### config.mk
export PLATFORM = ihp-sg13g2
export DESIGN_NAME = jk_cmd_sequencer_flat
export DESIGN_NICKNAME = d
export VERILOG_FILES = /design/src/rtl/jk_cmd_if.sv /design/src/rtl/jk_cmd_sequencer.sv /design/src/flat_wrapper.sv
export SDC_FILE = /design/constraint.sdc
export NUM_CORES = 1
export LEC_CHECK = 0
export BUFFER_PORTS_ARGS = -buffer_cell sg13g2_buf_1
export CORE_ASPECT_RATIO = 0.9
export CORE_MARGIN = 18
export CORE_UTILIZATION = 53
export CTS_BUF_LIST = sg13g2_buf_2
export DETAILED_ROUTE_END_ITERATION = 16
export GPL_ROUTABILITY_DRIVEN = 0
export GPL_TIMING_DRIVEN = 1
export HOLD_SLACK_MARGIN = 0.06
export PLACE_DENSITY = 0.75
export RECOVER_POWER = 25
export SLEW_MARGIN = 10
export SYNTH_ARGS = -nofsm -noshare
export SYNTH_HDL_FRONTEND = slang
export SYNTH_SLANG_ARGS = --single-unit
### constraint.sdc
create_clock -name clk -period 2.7 [get_ports clk]
set_clock_uncertainty 0.1 [all_clocks]
set_input_delay 0.135 -clock clk [delete_from_list [all_inputs] [get_ports clk]]
set_output_delay 0.135 -clock clk [all_outputs]
set_load 0.03 [all_outputs]
### src/rtl/jk_cmd_if.sv
// Command handshake bundle between a command source and jk_cmd_sequencer.
interface jk_cmd_if #(
    parameter int CNT_W = 4
);
    logic             cmd_valid;
    logic             cmd_ready;
    logic [1:0]       cmd_op;
    logic [CNT_W-1:0] cmd_cnt;

    modport master (output cmd_valid, output cmd_op, output cmd_cnt, input cmd_ready);
    modport slave  (input cmd_valid, input cmd_op, input cmd_cnt, output cmd_ready);
endinterface

### src/rtl/jk_cmd_sequencer.sv
// Command sequencer feeding the J/K inputs of a downstream synchronous JK flip-flop.
// Commands (HOLD/RESET/SET/TOGGLE + repeat count) are queued in a small FIFO and
// played back-to-back onto registered J/K; q_model shadows the flip-flop's Q.
module jk_cmd_sequencer #(
    parameter int DEPTH = 4,
    parameter int CNT_W = 4
) (
    input  logic                     clk,
    input  logic                     rst_n,
    jk_cmd_if.slave                  cmd,
    input  logic                     flush,
    output logic                     J,
    output logic                     K,
    output logic                     busy,
    output logic                     done,
    output logic                     q_model,
    output logic [$clog2(DEPTH):0]   fifo_level
);
    localparam int PTR_W = $clog2(DEPTH);
    localparam int ENT_W = CNT_W + 2;

    typedef enum logic {IDLE, DRIVE} state_t;

    state_t             state_reg;
    logic [CNT_W-1:0]   rem_reg;
    logic               j_reg, k_reg, done_reg, q_reg;
    logic [PTR_W-1:0]   wr_ptr_reg, rd_ptr_reg;
    logic [PTR_W:0]     level_reg;
    logic [ENT_W-1:0]   mem [DEPTH];

    logic               empty, full, push, pop, last;
    logic [1:0]         head_op;
    logic [CNT_W-1:0]   head_cnt;

    assign empty          = (level_reg == '0);
    assign full           = (level_reg == (PTR_W+1)'(DEPTH));
    assign cmd.cmd_ready  = !full && !flush;
    assign push           = cmd.cmd_valid && !full && !flush;
    // The active command is in its final cycle; rem_reg is never zero while driving.
    assign last           = (state_reg == DRIVE) && (rem_reg == CNT_W'(1));
    // Next head is taken either from idle or seamlessly after the last drive cycle.
    assign pop            = !flush && !empty && ((state_reg == IDLE) || last);
    assign head_op        = mem[rd_ptr_reg][ENT_W-1:CNT_W];
    assign head_cnt       = mem[rd_ptr_reg][CNT_W-1:0];

    assign J          = j_reg;
    assign K          = k_reg;
    assign done       = done_reg;
    assign q_model    = q_reg;
    assign fifo_level = level_reg;
    assign busy       = (state_reg == DRIVE) || !empty;

    // FIFO storage write; contents need no reset since occupancy is tracked separately.
    always_ff @(posedge clk) begin
        if (push) begin
            mem[wr_ptr_reg] <= {cmd.cmd_op, cmd.cmd_cnt};
        end
    end

    // FIFO pointers and exact occupancy count; flush empties the queue.
    always_ff @(posedge clk) begin
        if (!rst_n) begin
            wr_ptr_reg <= '0;
            rd_ptr_reg <= '0;
            level_reg  <= '0;
        end else if (flush) begin
            wr_ptr_reg <= '0;
            rd_ptr_reg <= '0;
            level_reg  <= '0;
        end else begin
            if (push) wr_ptr_reg <= wr_ptr_reg + PTR_W'(1);
            if (pop)  rd_ptr_reg <= rd_ptr_reg + PTR_W'(1);
            level_reg <= level_reg + (PTR_W+1)'(push) - (PTR_W+1)'(pop);
        end
    end

    // Playback FSM with registered J/K/done and the shadow Q of the downstream FF.
    always_ff @(posedge clk) begin
        if (!rst_n) begin
            state_reg <= IDLE;
            rem_reg   <= '0;
            j_reg     <= 1'b0;
            k_reg     <= 1'b0;
            done_reg  <= 1'b0;
            q_reg     <= 1'b0;
        end else begin
            // The FF sees the J/K driven this cycle, flush or not.
            case ({j_reg, k_reg})
                2'b01:   q_reg <= 1'b0;
                2'b10:   q_reg <= 1'b1;
                2'b11:   q_reg <= !q_reg;
                default: q_reg <= q_reg;
            endcase

            if (flush) begin
                state_reg <= IDLE;
                rem_reg   <= '0;
                j_reg     <= 1'b0;
                k_reg     <= 1'b0;
                done_reg  <= 1'b0;
            end else if (pop) begin
                // A zero count still takes one cycle, driven as HOLD.
                state_reg <= DRIVE;
                rem_reg   <= (head_cnt == '0) ? CNT_W'(1) : head_cnt;
                j_reg     <= (head_cnt != '0) && head_op[1];
                k_reg     <= (head_cnt != '0) && head_op[0];
                done_reg  <= (head_cnt <= CNT_W'(1));
            end else if (state_reg == DRIVE) begin
                if (last) begin
                    state_reg <= IDLE;
                    rem_reg   <= '0;
                    j_reg     <= 1'b0;
                    k_reg     <= 1'b0;
                    done_reg  <= 1'b0;
                end else begin
                    rem_reg  <= rem_reg - CNT_W'(1);
                    done_reg <= (rem_reg == CNT_W'(2));
                end
            end
        end
    end
endmodule

### src/flat_wrapper.sv
// flat-port wrapper written by rule: the top's interface ports become plain ports
module jk_cmd_sequencer_flat 
#(
    parameter int DEPTH = 4,
    parameter int CNT_W = 4
)
  (clk, rst_n, flush, J, K, busy, done, q_model, fifo_level, cmd_cmd_valid, cmd_cmd_op, cmd_cmd_cnt, cmd_cmd_ready);
  jk_cmd_if #(.CNT_W(CNT_W)) cmd_i ();
  input  logic clk;
  input  logic rst_n;
  input  logic flush;
  output logic J;
  output logic K;
  output logic busy;
  output logic done;
  output logic q_model;
  output logic [$clog2(DEPTH):0] fifo_level;
  input wire logic [$bits(cmd_i.cmd_valid)-1:0] cmd_cmd_valid;
  input wire logic [$bits(cmd_i.cmd_op)-1:0] cmd_cmd_op;
  input wire logic [$bits(cmd_i.cmd_cnt)-1:0] cmd_cmd_cnt;
  output wire logic [$bits(cmd_i.cmd_ready)-1:0] cmd_cmd_ready;
  assign cmd_i.cmd_valid = cmd_cmd_valid;
  assign cmd_i.cmd_op = cmd_cmd_op;
  assign cmd_i.cmd_cnt = cmd_cmd_cnt;
  assign cmd_cmd_ready = cmd_i.cmd_ready;
  jk_cmd_sequencer #(.DEPTH(DEPTH), .CNT_W(CNT_W)) u_core (.clk(clk), .rst_n(rst_n), .cmd(cmd_i), .flush(flush), .J(J), .K(K), .busy(busy), .done(done), .q_model(q_model), .fifo_level(fifo_level));
endmodule
Word-level counts from Yosys, hierarchy flattened
Memories as Yosys holds them, arrays and structs flattened. A register that Yosys moved wholly into a read port is not among the register bits. Index checks and enable logic that the tools add are counted. W data, S select, Z words.

Flip-flop bits (word level): 16. Memory bits (writable): 24. Output and inout bits: 9. Word-level logic and storage cells: 65. Memories: 1.

Add/subtract/negate cells: 5. Order comparisons: 1. Eq/ne operators: 6. Mux-type cells: 19. Bitwise logic cells: 2. Reductions and logical operators: 22.

Memories: u_core.mem (words 4, bits a word 6, rd ports 1, clocked after Yosys merged registers in 1, wr ports 1, line jk_cmd_sequencer.sv:29) `logic [ENT_W-1:0] mem [DEPTH];`.

Operators with widths (count): $mux W4 (4); $mux W1 (12); $logic_and A1 B1 Y1 (8); $add A2 B1 Y2 const B (2); $eq A2 B2 Y1 const B (2); $eq A4 B1 Y1 const B (1); $eq A4 B2 Y1 const B (1); $le A4 B1 Y1 const B (1); $logic_not A1 Y1 (4); $logic_not A4 Y1 (1); $mux W2 (2); $reduce_bool A2 Y1 (2); $reduce_bool A4 Y1 (1); $sub A4 B1 Y4 const B (1); $add A3 B1 Y3 (1); $eq A3 B3 Y1 const B (1); $logic_not A3 Y1 (1); $pmux W1 S3 (1); $reduce_bool A3 Y1 (1); $sub A3 B1 Y3 (1); $eq A2 B1 Y1 const B (1); $logic_or A1 B1 Y1 (2); $not A1 Y1 (2); $reduce_and A2 Y1 (1); $reduce_or A2 Y1 (1).

Logic depth before layout (Yosys ltp)
Depth after elaboration: 6. Mapped depth: 6. Gate-level depth less buffers: 5.

Worst setup path before layout
No wires, ideal clock.

Path kind: register to register. Start point: reg u_core.level_reg[0] (netlist: u_core.fifo_level[0]). End point: mem u_core.mem[0][0] (netlist name). Setup time: 0.122 ns. Arrival time: 0.991 ns. Data required time: 2.478 ns. Setup slack: 1.488 ns. Stages on the path, launching flop included: 6. Clock period less this slack: 1.212 ns. Cells stage by stage: dfrbpq_1 nor2_1 a21oi_2 inv_2 nor3_2 mux2_1.

Cells in the longest elaborated chain, start to end: 6.

Ends and longest elaborated chain: start, declared (line jk_cmd_sequencer.sv:28) `logic [PTR_W:0] level_reg;`; start signal, assigned (line jk_cmd_sequencer.sv:73) `level_reg <= level_reg + (PTR_W+1)'(push) - (PTR_W+1)'(pop);`; $eq A3 B3 Y1 (line jk_cmd_sequencer.sv:36) `assign full = (level_reg == (PTR_W+1)'(DEPTH));`; $logic_not A1 Y1 (line jk_cmd_sequencer.sv:38) `assign push = cmd.cmd_valid && !full && !flush;`; $logic_and A1 B1 Y1 (2 in a row) (line jk_cmd_sequencer.sv:38); $mux W1 (line jk_cmd_sequencer.sv:55) `if (push) begin`; $mux W1 (implied by the code) (line jk_cmd_sequencer.sv:56) `mem[wr_ptr_reg] <= {cmd.cmd_op, cmd.cmd_cnt};`; end, declared (line jk_cmd_sequencer.sv:29).

Every way passes these cells.

Worst setup path in the final report
Start point: in flush. End point: mem u_core.mem[2][5] (netlist name).

Cells in the longest elaborated chain, start to end: 4.

Ends and longest elaborated chain: start, declared (line flat_wrapper.sv:11) `input logic flush;`; $logic_not A1 Y1 (line jk_cmd_sequencer.sv:38); $logic_and A1 B1 Y1 (line jk_cmd_sequencer.sv:38); $mux W1 (line jk_cmd_sequencer.sv:55); $mux W1 (implied by the code) (line jk_cmd_sequencer.sv:56).

Every way passes these cells.

==> metrics.cfg <==
[pwr]
irDropWorstVdd_mv=1.66
p_int_mw=1.01
comb_power_share_pct=7.2
p_per_area_mw_per_mm2=279
p_sw_share_pct=15.5
pwr-share-seq_pct=75.5
switchingPower_uw=185
clkPwrFrac_pct=17.3
p_leak_nw=162

[yosys]
syn_inst=167
yosysWarnings=1
synth_area_per_cell_sq_um=21.7
ys_types=33
ys_seq_area_share_pct=56.7
ys_seq_elements=42
netlist_area_sq_mm=0.00363

[finish]
drive_above_1_share_pct=7.66
fin_util_pct=65.2
nets=254
largest_register_ffs=24
multiInputGateArea_sq_mm=0.00146
layout_common_cells=dfrbpq_1 (42), tiehi (42), mux2_1 (25)
antenna_cells=0
layout-area-overhead-vs-synth_pct=18.0
fillers=328
finalInstanceArea_sq_mm=0.00428
ff_latch_area_sq_mm=0.00206

[floorplanning]
core-area_sq_mm=0.00657
nWellTaps=0
initial_core_util_pct=55.3
die_h_um=115
die_x_um=123
rows=20
dieArea_sq_mm=0.0141
io_pins=19

[routing]
post-route-drc-count=0
ant_nets=0
wl_metal4_um=46
drt-total-wl_um=5320
drt-metal2-wl_um=2990
drtIter0Drc=65
wl_metal3_um=2290
via_count=1344
firstDrtPassIters=4
detail_route.wl_per_cell_um=21.5
routed_via_density=5.42

[clock_network]
clock-root-buffer=buf_2
cts_max_level=3
cts_resized=0
cts_tree=built
cts_hold_buf=8
clock-sinks=42
clkTransAtPathRegs_ps=60
clock_latency_ps=260
cts.path.max_buffers=2
cts_made_buffers=9
cts_setup_buffers=0

[sta]
maxSlewHeadroom_pct=83.3
setup_violations=0
worst_slew_pin_slew_ps=419
grt_setup_unrepaired=no
drv_fanout=0
hold_violations=0
fmax_mhz=614
fin_tns_setup_ps=0
final_max_slew_viol_count=0
fin_crit_sh_pct=60.3
period_needed_ps=1630

[critical_path]
rr_worst_depth=4
critical_path_class=in -> reg
worst_ep_required_time_ps=2730
cp_max_fo=6
startpoint_type=input port
critPathCaptureType=register
ff2ff_setup_slack_ps=1190
crit_arrival_ps=1660

[global_routing]
grt_util_metal3_pct=8.83
grt_antenna_before_repair=0
grt_usage_pct=5.64
top_usage_layer=Metal2
grt_pass1_vias=1489
globalRoutemetal4Util_pct=0
grt.metal2_usage_pct=14.7
grt.overflow.total=0
grt_max_degree=9
grt_pass1_wl_um=8650

[job]
cap_violations=0

[place]
port_buffers=18
place_area_sq_mm=0.00403
place_hpwl_um=4050

[worst_hold_path]
holdPathStages=2
worstHoldPathType=reg -> reg

[outcome]
status=finished clean

metrics by stage:
stage,hold slack [ps],cells,total power [mW],worst slack [ps]
2_1_floorplan,122,208,0.974,1490
3_3_place_gp,204,224,0.992,1340
3_5_place_dp,205,224,0.995,1330
4_1_cts,61.7,247,1.20,1280
5_1_grt,240,248,1.23,979
6_report,223,248,1.19,1070
logic make-up after synthesis:
family / share of synthesized area, %
other: 0.200
AO/OA/AOI/OAI: 4.60
flip-flops: 56.7
multiplexers: 18.8
AND/OR/NAND/NOR: 14.8
buffers and inverters: 2.55
XOR/XNOR: 2.40
power by group through the flow:
stage | combinational, mW | clock (mW) | sequential (mW)
after floorplan | 0.0603 | 0 | 0.913
final | 0.0861 | 0.206 | 0.902
after global placement | 0.0748 | 0 | 0.917
after CTS | 0.0849 | 0.213 | 0.902
after global routing | 0.0953 | 0.236 | 0.903
after detailed placement | 0.0772 | 0 | 0.918
Yosys cell counts:
library cell	number	area share, %
a21oi_1	4	1.0
nor3_1	9	2.2
xnor2_1	2	0.80
buf_4	1	0.40
mux4_1	6	6.3
nor2_1	17	3.4
a21o_1	1	0.35
xor2_1	4	1.6
mux2_1	25	12
buf_1	2	0.40
a221oi_1	2	0.80
a21oi_2	2	0.80
buf_2	2	0.50
nor2b_1	3	0.75
and2_1	3	0.75
o21ai_1	5	1.2
nor4_1	1	0.30
a21o_2	1	0.40
nand2b_2	1	0.40
nand3b_1	1	0.35
inv_2	1	0.20
or2_2	1	0.30
inv_1	7	1.0
nand2_1	5	1.0
nand2_2	2	0.60
nor2_2	2	0.60
nand2b_1	4	1.0
dfrbpq_1	42	57
nand4_1	2	0.60
nor3_2	2	0.90
nand3_1	5	1.2
and3_1	1	0.35
tiehi	1	0.20
routing by layer:
metal	share of wire, %	up-vias
Metal5	0	-
Metal4	0.86	0
Metal3	43	7
Metal2	56	600
Metal1	-	737
worst max-delay path: stages:
cell and delay, ps:
dlygate4sd3_1 360, buf_1 120, nand2b_1 110, a21oi_1 260, nand3b_1 460, mux2_1 230
final timing paths:
kind / startpoint / end
max: flush / u_core.mem[2][5]$_DFFE_PP_
min: u_core.K$_SDFFE_PP0P_ / u_core.K$_SDFFE_PP0P_
max reg2reg: u_core.fifo_level[1]$_SDFF_PP0_ / u_core.mem[2][5]$_DFFE_PP_
min reg2reg: u_core.K$_SDFFE_PP0P_ / u_core.K$_SDFFE_PP0P_
cell type report:
type | count | area share, %
clock buffer | 9 | 1.91
clock inverter | 6 | 0.762
inverter | 8 | 1.06
multi-input combinational | 111 | 34.1
sequential | 42 | 48.0
tie | 42 | 7.12
timing repair buffer | 30 | 6.99
(Power assumes the default switching activity.)
